<file path="src/rtl/if_pkg.sv">
// Shared constants and types for the instruction fetch stage.
package if_pkg;

  localparam logic [31:0] NOP_INSTR        = 32'h0000_0000;
  localparam logic [31:0] RESET_PC_DEFAULT = 32'h0000_0000;

  typedef enum logic [1:0] {
    SEL_SEQ,
    SEL_BRANCH,
    SEL_JUMP,
    SEL_JR
  } pc_sel_t;

endpackage

</file>
<file path="src/rtl/next_pc_mux.sv">
// Next-PC selection: fixed-priority redirect encoder (jr > j > branch > sequential) and target mux.
module next_pc_mux
  import if_pkg::*;
(
  input  logic [31:0] pc,
  input  logic        branch,
  input  logic [31:0] branch_target,
  input  logic        jump,
  input  logic [31:0] jump_target,
  input  logic        jump_register,
  input  logic [31:0] jump_reg_target,
  output logic [31:0] next_pc,
  output logic        redirect
);

  pc_sel_t pc_sel;

  always_comb begin
    pc_sel = SEL_SEQ;
    if (jump_register) begin
      pc_sel = SEL_JR;
    end else if (jump) begin
      pc_sel = SEL_JUMP;
    end else if (branch) begin
      pc_sel = SEL_BRANCH;
    end
  end

  always_comb begin
    next_pc = pc + 32'd4;
    unique case (pc_sel)
      SEL_SEQ:    next_pc = pc + 32'd4;
      SEL_BRANCH: next_pc = branch_target;
      SEL_JUMP:   next_pc = jump_target;
      // Register data is an arbitrary word; keep the fetch address word aligned.
      SEL_JR:     next_pc = {jump_reg_target[31:2], 2'b00};
      default:    next_pc = pc + 32'd4;
    endcase
  end

  assign redirect = (pc_sel != SEL_SEQ);

endmodule

</file>
<file path="src/rtl/instruction_fetch_stage.sv">
// Pipeline front end: PC register, IF/ID register with stall/flush control, and perf counters.
module instruction_fetch_stage
  import if_pkg::*;
#(
  parameter logic [31:0] RESET_PC = RESET_PC_DEFAULT,
  parameter int unsigned CNT_W    = 32
) (
  input  logic             Clk,
  input  logic             Reset,
  input  logic             PCWrite,
  input  logic             IF_IDWrite,
  input  logic             Branch,
  input  logic [31:0]      BranchTarget,
  input  logic             Jump,
  input  logic [31:0]      JumpTarget,
  input  logic             JumpRegister,
  input  logic [31:0]      JumpRegTarget,
  output logic [31:0]      imem_addr,
  input  logic [31:0]      imem_rdata,
  output logic [31:0]      instr_out,
  output logic [31:0]      pc_out,
  output logic             valid_out,
  output logic [31:0]      pc_current,
  output logic [CNT_W-1:0] fetch_count,
  output logic [CNT_W-1:0] stall_count,
  output logic [CNT_W-1:0] flush_count
);

  logic [31:0]      pc_q, pc_d;
  logic [31:0]      instr_q, instr_d;
  logic [31:0]      pc_plus4_q, pc_plus4_d;
  logic             valid_q, valid_d;
  logic [CNT_W-1:0] fetch_cnt_q, fetch_cnt_d;
  logic [CNT_W-1:0] stall_cnt_q, stall_cnt_d;
  logic [CNT_W-1:0] flush_cnt_q, flush_cnt_d;

  logic [31:0] next_pc;
  logic        redirect;
  logic [31:0] seq_pc;

  assign seq_pc = pc_q + 32'd4;

  next_pc_mux u_next_pc_mux (
    .pc              (pc_q),
    .branch          (Branch),
    .branch_target   (BranchTarget),
    .jump            (Jump),
    .jump_target     (JumpTarget),
    .jump_register   (JumpRegister),
    .jump_reg_target (JumpRegTarget),
    .next_pc         (next_pc),
    .redirect        (redirect)
  );

  always_comb begin
    pc_d        = pc_q;
    instr_d     = instr_q;
    pc_plus4_d  = pc_plus4_q;
    valid_d     = valid_q;
    fetch_cnt_d = fetch_cnt_q;
    stall_cnt_d = stall_cnt_q;
    flush_cnt_d = flush_cnt_q;

    if (!PCWrite) begin
      // Decode operands may be stale during a hazard stall, so redirects are ignored here.
      stall_cnt_d = stall_cnt_q + CNT_W'(1);
      if (IF_IDWrite) begin
        instr_d     = imem_rdata;
        pc_plus4_d  = seq_pc;
        valid_d     = 1'b1;
        fetch_cnt_d = fetch_cnt_q + CNT_W'(1);
      end
    end else if (redirect) begin
      pc_d        = next_pc;
      instr_d     = NOP_INSTR;
      pc_plus4_d  = 32'h0;
      valid_d     = 1'b0;
      flush_cnt_d = flush_cnt_q + CNT_W'(1);
    end else begin
      pc_d = next_pc;
      if (IF_IDWrite) begin
        instr_d     = imem_rdata;
        pc_plus4_d  = seq_pc;
        valid_d     = 1'b1;
        fetch_cnt_d = fetch_cnt_q + CNT_W'(1);
      end
    end
  end

  always_ff @(posedge Clk or negedge Reset) begin
    if (!Reset) begin
      pc_q        <= RESET_PC;
      instr_q     <= NOP_INSTR;
      pc_plus4_q  <= 32'h0;
      valid_q     <= 1'b0;
      fetch_cnt_q <= '0;
      stall_cnt_q <= '0;
      flush_cnt_q <= '0;
    end else begin
      pc_q        <= pc_d;
      instr_q     <= instr_d;
      pc_plus4_q  <= pc_plus4_d;
      valid_q     <= valid_d;
      fetch_cnt_q <= fetch_cnt_d;
      stall_cnt_q <= stall_cnt_d;
      flush_cnt_q <= flush_cnt_d;
    end
  end

  assign imem_addr   = pc_q;
  assign pc_current  = pc_q;
  assign instr_out   = instr_q;
  assign pc_out      = pc_plus4_q;
  assign valid_out   = valid_q;
  assign fetch_count = fetch_cnt_q;
  assign stall_count = stall_cnt_q;
  assign flush_count = flush_cnt_q;

endmodule

</file>
<file path="config.mk">
export PLATFORM = asap7
export DESIGN_NAME = instruction_fetch_stage
export DESIGN_NICKNAME = d
export VERILOG_FILES = /design/src/rtl/if_pkg.sv /design/src/rtl/next_pc_mux.sv /design/src/rtl/instruction_fetch_stage.sv
export SDC_FILE = /design/constraint.sdc
export NUM_CORES = 1
export LEC_CHECK = 0
export BUFFER_PORTS_ARGS = -buffer_cell BUFx2_ASAP7_75t_R
export CAP_MARGIN = 20
export CORE_ASPECT_RATIO = 0.5
export CORE_UTILIZATION = 55
export CORNER = TC
export CTS_CLUSTER_SIZE = 30
export DETAILED_ROUTE_END_ITERATION = 6
export GPL_TIMING_DRIVEN = 1
export HOLD_SLACK_MARGIN = 5.0
export PLACE_DENSITY = 0.88
export SYNTH_ARGS = -nofsm -noshare
export SYNTH_HDL_FRONTEND = slang
export SYNTH_SLANG_ARGS = --single-unit
</file>
<file path="constraint.sdc">
# times in ps, capacitances in fF
create_clock -name Clk -period 776 [get_ports Clk]
set_input_delay 77.6 -clock Clk [delete_from_list [all_inputs] [get_ports Clk]]
set_output_delay 77.6 -clock Clk [all_outputs]
set_load 1 [all_outputs]
</file>
==> key figures, run 1 <==
Clocking
  – CTS tree: built
  – Max clock buf depth: 2
  – H-tree depth: 4
  – Clock Sinks: 193
  – Reg clk slew, reported paths: 14 ps
  – Post-CTS Setup Bufs: 0
  – Worst-skew pair later-pin latency: 81 ps
  – Cts bufs inserted: 17
  – Clock Tree Root: BUFx8

Power and ir drop
  – Max VDD drop: 0.00248 V
  – Power per cell area: 4570 nW/um2
  – Lkg Pwr: 126 nW

Worst setup path
  – Critical path's most frequent cell: OR5x1
  – CP Cell Sequence: BUFx2 > INVx2 > OR4x1 > OR5x1 > OR5x1 > XNOR2x1
  – Crit. Startpoint: IF_IDWrite
  – Reg2reg path depth: 5
  – Reg-to-reg startpoint: imem_addr[2]
  – Worst path max stage delay: 102 ps
  – CP startpoint kind: primary input
  – Critical path required time: 828 ps
  – CP Max Fanout: 46
  – Cell at the slowest stage of the critical path: BUFx2
  – CP Class: primary input to flop
  – Critical Path AT: 483 ps
  – Endpoint class of the critical path: flop

Logic synthesis
  – Top-area cell type share of the netlist area: 46.9%
  – Synth cell types: 36
  – Post-synth top cells: 204 x INVx1, 193 x DFFASRHQNx1, 83 x BUFx2
  – Cells after Synth: 1087
  – Post-synth top flop: DFFASRHQNx1
  – Ys async rst share: 100%
  – Yosys reg bits: 193
  – Most frequent cell after synthesis: INVx1
  – Main area contributors after synthesis: DFFASRHQNx1 47%, XNOR2x2 7.7%, INVx1 5.7%
  – Number of synthesis warnings: 1
  – Post-synthesis sequential area ratio: between 40% and 50%
  – Cell Area, Synth: 156 um2
  – Largest area contributor in the netlist: DFFASRHQNx1
  – Mean Syn Cell Area: between 0.1 and 0.15 um2

Drt
  – Routed Antenna Nets: 0
  – Vias per Instance: 7.71
  – WL M2: 1.10 mm
  – WL final: around 4.0 mm
  – Via count: 12900
  – First drt pass iteration count: 4
  – Starting DRC count in detailed routing: ~380
  – Routed wl M4: around 520 um
  – M3 wire length: 2.08 mm
  – DRC: 0
  – DR WL/cell: between 2 and 2.5 um

Timing
  – Period utilisation layout: 55.5%
  – Final Max Tran Viols: 0
  – RSZ-0062 raised after global routing: false
  – Total Neg Setup Slack: 0 ps
  – Period minus WS final: 431 ps
  – Setup violations, final: 0
  – Slew @ Worst Pin: 233 ps
  – Peak Freq: about 2300 MHz
  – Final Hold Vio Count: 0
  – Max-slew headroom: between 20% and 30%
  – Clock skew: 7.97 ps

Finish
  – Fillers: 1316
  – Post-Route Utilization: 70.3%
  – Share of cells above drive strength 1: 37.4%
  – Nets: 1707
  – Area Growth Syn to Fin: 24.2%
  – Antenna Cells: 0

Status
  – Outcome: finished clean

Global route
  – Largest net degree at the start of global routing: 101
  – Vias in the first global route: 11700
  – Final global-route overflow total: 0
  – First-pass GRT wire length: between 6 and 7 mm
  – Gr usage total: a little over an eighth

Job
  – Max_cap viols: 0

Die
  – Die width: 25.8 um
  – Die height: 13.9 um
  – Starting Density: roughly 57%
  – Row cnt: 43
  – Die area: 359 um2
  – I/O pin count: 360
  – Core Area: 276 um2

Place
  – Routability cong.: 0.612
  – Input/output buffers: 357
  – HPWL Detailed: 3.04 mm

Hold path
  – Min-delay src: JumpRegTarget[27]
  – Worst hold path class: primary input to flop
  – Hold path depth: 3
## state kept, by name, indices dropped and copies added, names as in the netlist
name and cells:
valid_out 1, instr_out 32, stall_count 32, imem_addr 32
fetch_count 32, flush_count 32, pc_out 32
## final timing paths
| check | to | slack (ps) |
|---|---|---|
| worst min-delay path | imem_addr[27] | 25 |
| worst min register to register | flush_count[12] | 63 |
| min in group asynchronous | flush_count[22] | 39 |
| worst max register to register | pc_out[20] | 347 |
| worst max-delay path | fetch_count[28] | 345 |
| max in group asynchronous | instr_out[17] | 559 |
## cell usage in the layout, fill, tap and decap left out, drive strengths merged, types with 18 or more instances in the layout
cell,instances
AND2,21
AND3,26
AO21,18
AO221,49
BUF,383
DFFASRHQN,193
INV,214
NAND2,54
NOR2,47
OA21,32
OA211,51
OR3,69
OR4,55
OR5,20
TIEHI,193
XNOR2,78
## cells by family (layout without fill, tap and decap cells)
kind of cell,count (synthesis),after routing,synth area share [%]
compound gates,201,201,15.7
flops,193,193,46.9
other cells,1,193,0.0280
buf+inv,292,597,9.95
xor+xnor,79,79,8.14
simple gates,321,321,19.3
## final cells by class
class	count	area, um2	area share (%)
clock buffers	21	5.99	3.09
clock inverters	10	0.919	0.474
inverters	204	8.94	4.61
multi-input cells	601	67.4	34.8
flip-flops and latches	193	73.2	37.7
well taps	86	2.51	1.29
tie cells	193	8.44	4.35
repair buffers	362	26.6	13.7
## worst max-delay path, delay by kind of cell
family / cells / cell delay [ps]
AND/OR/NAND/NOR: 3 / 206
buffers and inverters: 2 / 175
XOR/XNOR: 1 / 14
## timing repair
action                    4_1_cts  5_1_grt
hold endpoints to repair        0        1
resized for setup               0        0
hold buffers                    0        1
## through the flow
stage | cells | total power, mW | hold WS, ps | worst slack, ps | instance area [um2]
floorplan | 1279 | 0.505 | 56.4 | 433 | 165
global placement | 1638 | 0.591 | 63.5 | 271 | 187
detailed placement | 1638 | 0.596 | 64.0 | 266 | 187
CTS | 1669 | 0.887 | 22.1 | 350 | 194
global route | 1670 | 0.912 | 18.7 | 335 | 194
finish | 1670 | 0.887 | 25.3 | 345 | 194
## per-layer routing
layer | part of all wire, % | global-route usage [%]
M2 | 28 | 26.4
M3 | 52 | 28.7
M4 | 13 | 3.77
M5 | 7.3 | 5.40
M6 | 0.15 | 0.206
M7 | 0 | 0
## power by group
| group | switching (mW) | internal [mW] |
|---|---|---|
| Clock | 0.123 | 0.169 |
| Combinational | 0.116 | 0.129 |
| Sequential | 0.0542 | 0.294 |
No activity file was read; power rests on OpenSTA's default activity.
==> run 2, diff against run 1 <==
CORE_UTILIZATION = 48   (was 55)
PLACE_DENSITY = 0.82   (was 0.88)
clock period = 360 ps   (was 776 ps; I/O delays follow)
==> run 2 against run 1 <==
  * Cell count grew 9.4%
  * Sequential power grew 110%
  * Combinational power increased by 140%
  * Non-clock buffer count is 126 higher
  * Wire length up 5.8%
  * First-iteration DRC count grew 31%
  * Via count grew 3.1%
  * Clock-buffer cell count is 3 lower
  * Power increased by 120%
  * Die area up 13%
  * Global-route usage down 0.68 points
  * Clock power up 120%
  * Largest power group unchanged
==> key figures, run 2 (same netlist as run 1, synthesis figures left out) <==
Finish
  – Antenna Cells: 0 (unchanged)
  – Share of cells above drive strength 1: 42.0% (+4.6 points)
  – Area Growth Syn to Fin: 32.2%
  – Commonest non-fill, non-tap cell in the layout: BUFx2
  – Final Non-Filler Cells: 1827 (+9.4%)
  – Most frequent cells in the layout: 439 x BUFx2, 203 x INVx1, 193 x DFFASRHQNx1, 193 x TIEHIx1, 75 x XNOR2x2
  – Nets: 1833 (+7.4%)

Drt
  – DRC: 0 (unchanged)
  – First drt pass iteration count: 5 (+1)
  – WL final: 4.24 mm (+5.8%)
  – Routed Antenna Nets: 0 (unchanged)
  – Via count: 13300 (+3.1%)
  – DR WL/cell: 2.32 um (-3.3%)
  – Vias per Instance: 7.27 (-5.7%)
  – Starting DRC count in detailed routing: 498 (+31%)

Timing
  – Peak Freq: 2860 MHz
  – RSZ-0062 raised after global routing: false
  – Clock skew: 8.30 ps (+0.335 ps)
  – Slew @ Worst Pin: 207 ps (-25.4 ps)
  – Max-slew headroom: 35.2% (+7.9 points)
  – Setup violations, final: 0 (unchanged)
  – Period minus WS final: 349 ps
  – Final Max Tran Viols: 0 (unchanged)
  – Final Hold Vio Count: 0 (unchanged)
  – Final hold slack: 8.44 ps (-16.8 ps)
  – Period utilisation layout: 97.1%
  – Total Neg Setup Slack: 0 ps (unchanged)

Place
  – Input/output buffers: 357 (unchanged)
  – Routability cong.: 0.619 (+1.0%)
  – HPWL Detailed: 3.20 mm (+5.4%)
  – Placed cell count: 1712 (+4.5%)

Worst setup path
  – CP Class: flop to flop
  – Crit. Startpoint: imem_addr[4]
  – CP Cell Sequence: OR5x1 > BUFx3 > OR4x1 > OR4x1 > AO21x1 > AOI22x1 > BUFx2
  – Critical path's most frequent cell: OR4x1
  – Worst path max stage delay: 69 ps (-33 ps)
  – CP Max Fanout: 11 (-76%)
  – Critical Path AT: 409 ps (-74 ps)
  – Cell at the slowest stage of the critical path: DFFASRHQNx1
  – Critical path required time: 420 ps (-408 ps)
  – Reg2reg path depth: 7 (+2)
  – Endpoint class of the critical path: flop
  – CP startpoint kind: flop
  – Reg-to-reg startpoint: imem_addr[4]

Die
  – Die area: 406 um2 (+13%)
  – Core Area: 316 um2 (+15%)
  – Row cnt: 46 (+7.0%)
  – I/O pin count: 360 (unchanged)
  – Die width: 27.5 um (+6.5%)
  – Starting Density: 49.4% (-7.2 points)
  – Die height: 14.8 um (+6.0%)

Power and ir drop
  – Lkg Pwr: 138 nW (+9.4%)
  – Max VDD drop: 0.00468 V (+89%)
  – Clock share of power: 32.8% (-0.2 points)
  – Switch share: 34.4% (+1.3 points)
  – P_sw: 680 uW (+130%)
  – Comb pwr share: 30.3% (+2.6 points)
  – Pint: 1.30 mW (+120%)
  – Power per cell area: 9570 nW/um2 (+110%)
  – Sequential Power Share: 36.9% (-2.4 points)

Status
  – Outcome: finished clean

Job
  – Max_cap viols: 0 (unchanged)

Clocking
  – Clock Sinks: 193 (unchanged)
  – Clock Tree Root: BUFx8
  – Reg clk slew, reported paths: 16 ps (+2 ps)
  – Cts bufs inserted: 17 (unchanged)
  – CTS tree: built
  – H-tree depth: 4 (unchanged)
  – Max clock buf depth: 2 (unchanged)
  – Worst-skew pair later-pin latency: 83 ps (about the same)

Hold path
  – Hold path depth: 3 (unchanged)
  – Worst hold path class: primary input to flop
  – Min-delay src: JumpRegTarget[19]

Global route
  – Gr usage total: 12.5% (-0.68 points)
  – First-pass GRT wire length: 6.46 mm (+5.9%)
  – Vias in the first global route: 12500 (+6.5%)
  – Largest net degree at the start of global routing: 76 (-25%)
  – Final global-route overflow total: 0 (unchanged)
## run 2: cell count changes in the layout (fill, tap and decap cells not counted), sizes merged
cell,before,now
INV,214,211
BUF,383,506
CKINVDC,0,7
## run 2: worst paths after layout
kind | endpoint | slack (ps)
setup / recovery | imem_addr[27] | 11
hold / removal | imem_addr[19] | 8
setup reg to reg | imem_addr[27] | 11
hold reg to reg | flush_count[12] | 63
max in group asynchronous | fetch_count[0] | 275
min in group asynchronous | imem_addr[30] | 14
## run 2: worst max-delay path: cells and delay by family, from the launching register on
| kind | cells | cell delay (ps) |
|---|---|---|
| compound gates | 2 | 44 |
| simple gates | 3 | 162 |
| buf+inv | 2 | 53 |
| flops | 1 | 69 |
## run 2: through the flow
stage / power, mW / area, um2 / utilization [%] / setup WS [ps]
3_3_place_gp: 1.31 / 192 / 60.7 / 19.4
5_1_grt: 2.03 / 206 / 65.4 / 2.68
3_5_place_dp: 1.32 / 192 / 60.7 / 17.3
2_1_floorplan: 1.09 / 165 / - / 33.2
4_1_cts: 1.98 / 206 / 65.3 / 14.4
6_report: 1.98 / 206 / 65.4 / 10.6
## run 2: power by group through the flow
| stage | logic (mW) | clock network, mW | registers, mW |
|---|---|---|---|
| floorplan | 0.350 | 0 | 0.739 |
| global placement | 0.573 | 0 | 0.735 |
| detailed placement | 0.580 | 0 | 0.739 |
| CTS | 0.598 | 0.651 | 0.728 |
| global route | 0.627 | 0.671 | 0.736 |
| finish | 0.599 | 0.648 | 0.729 |
## run 2: area by class of cell
type | count | area [um2]
timing repair buffer | 488 | 36.7
fill | 1543 | 109
sequential | 193 | 73.2
inverter | 204 | 8.94
multi-input combinational | 601 | 67.4
clock inverter | 14 | 3.06
clock buffer | 18 | 5.38
tie | 193 | 8.44
tap | 116 | 3.38
## run 2: timing repair
item	CTS	global route
setup buffers	0	0
hold buffers	80	3
endpoints found under the hold margin	112	3
## run 2: metal layers
layer  part of all wire [%]  track usage [%]  wire length (um)
M2                       29             24.6              1220
M3                       53             27.4              2240
M4                       11             3.30               450
M5                      7.7             5.45               328
M6                     0.19            0.153                 8
M7                        0                0                 0
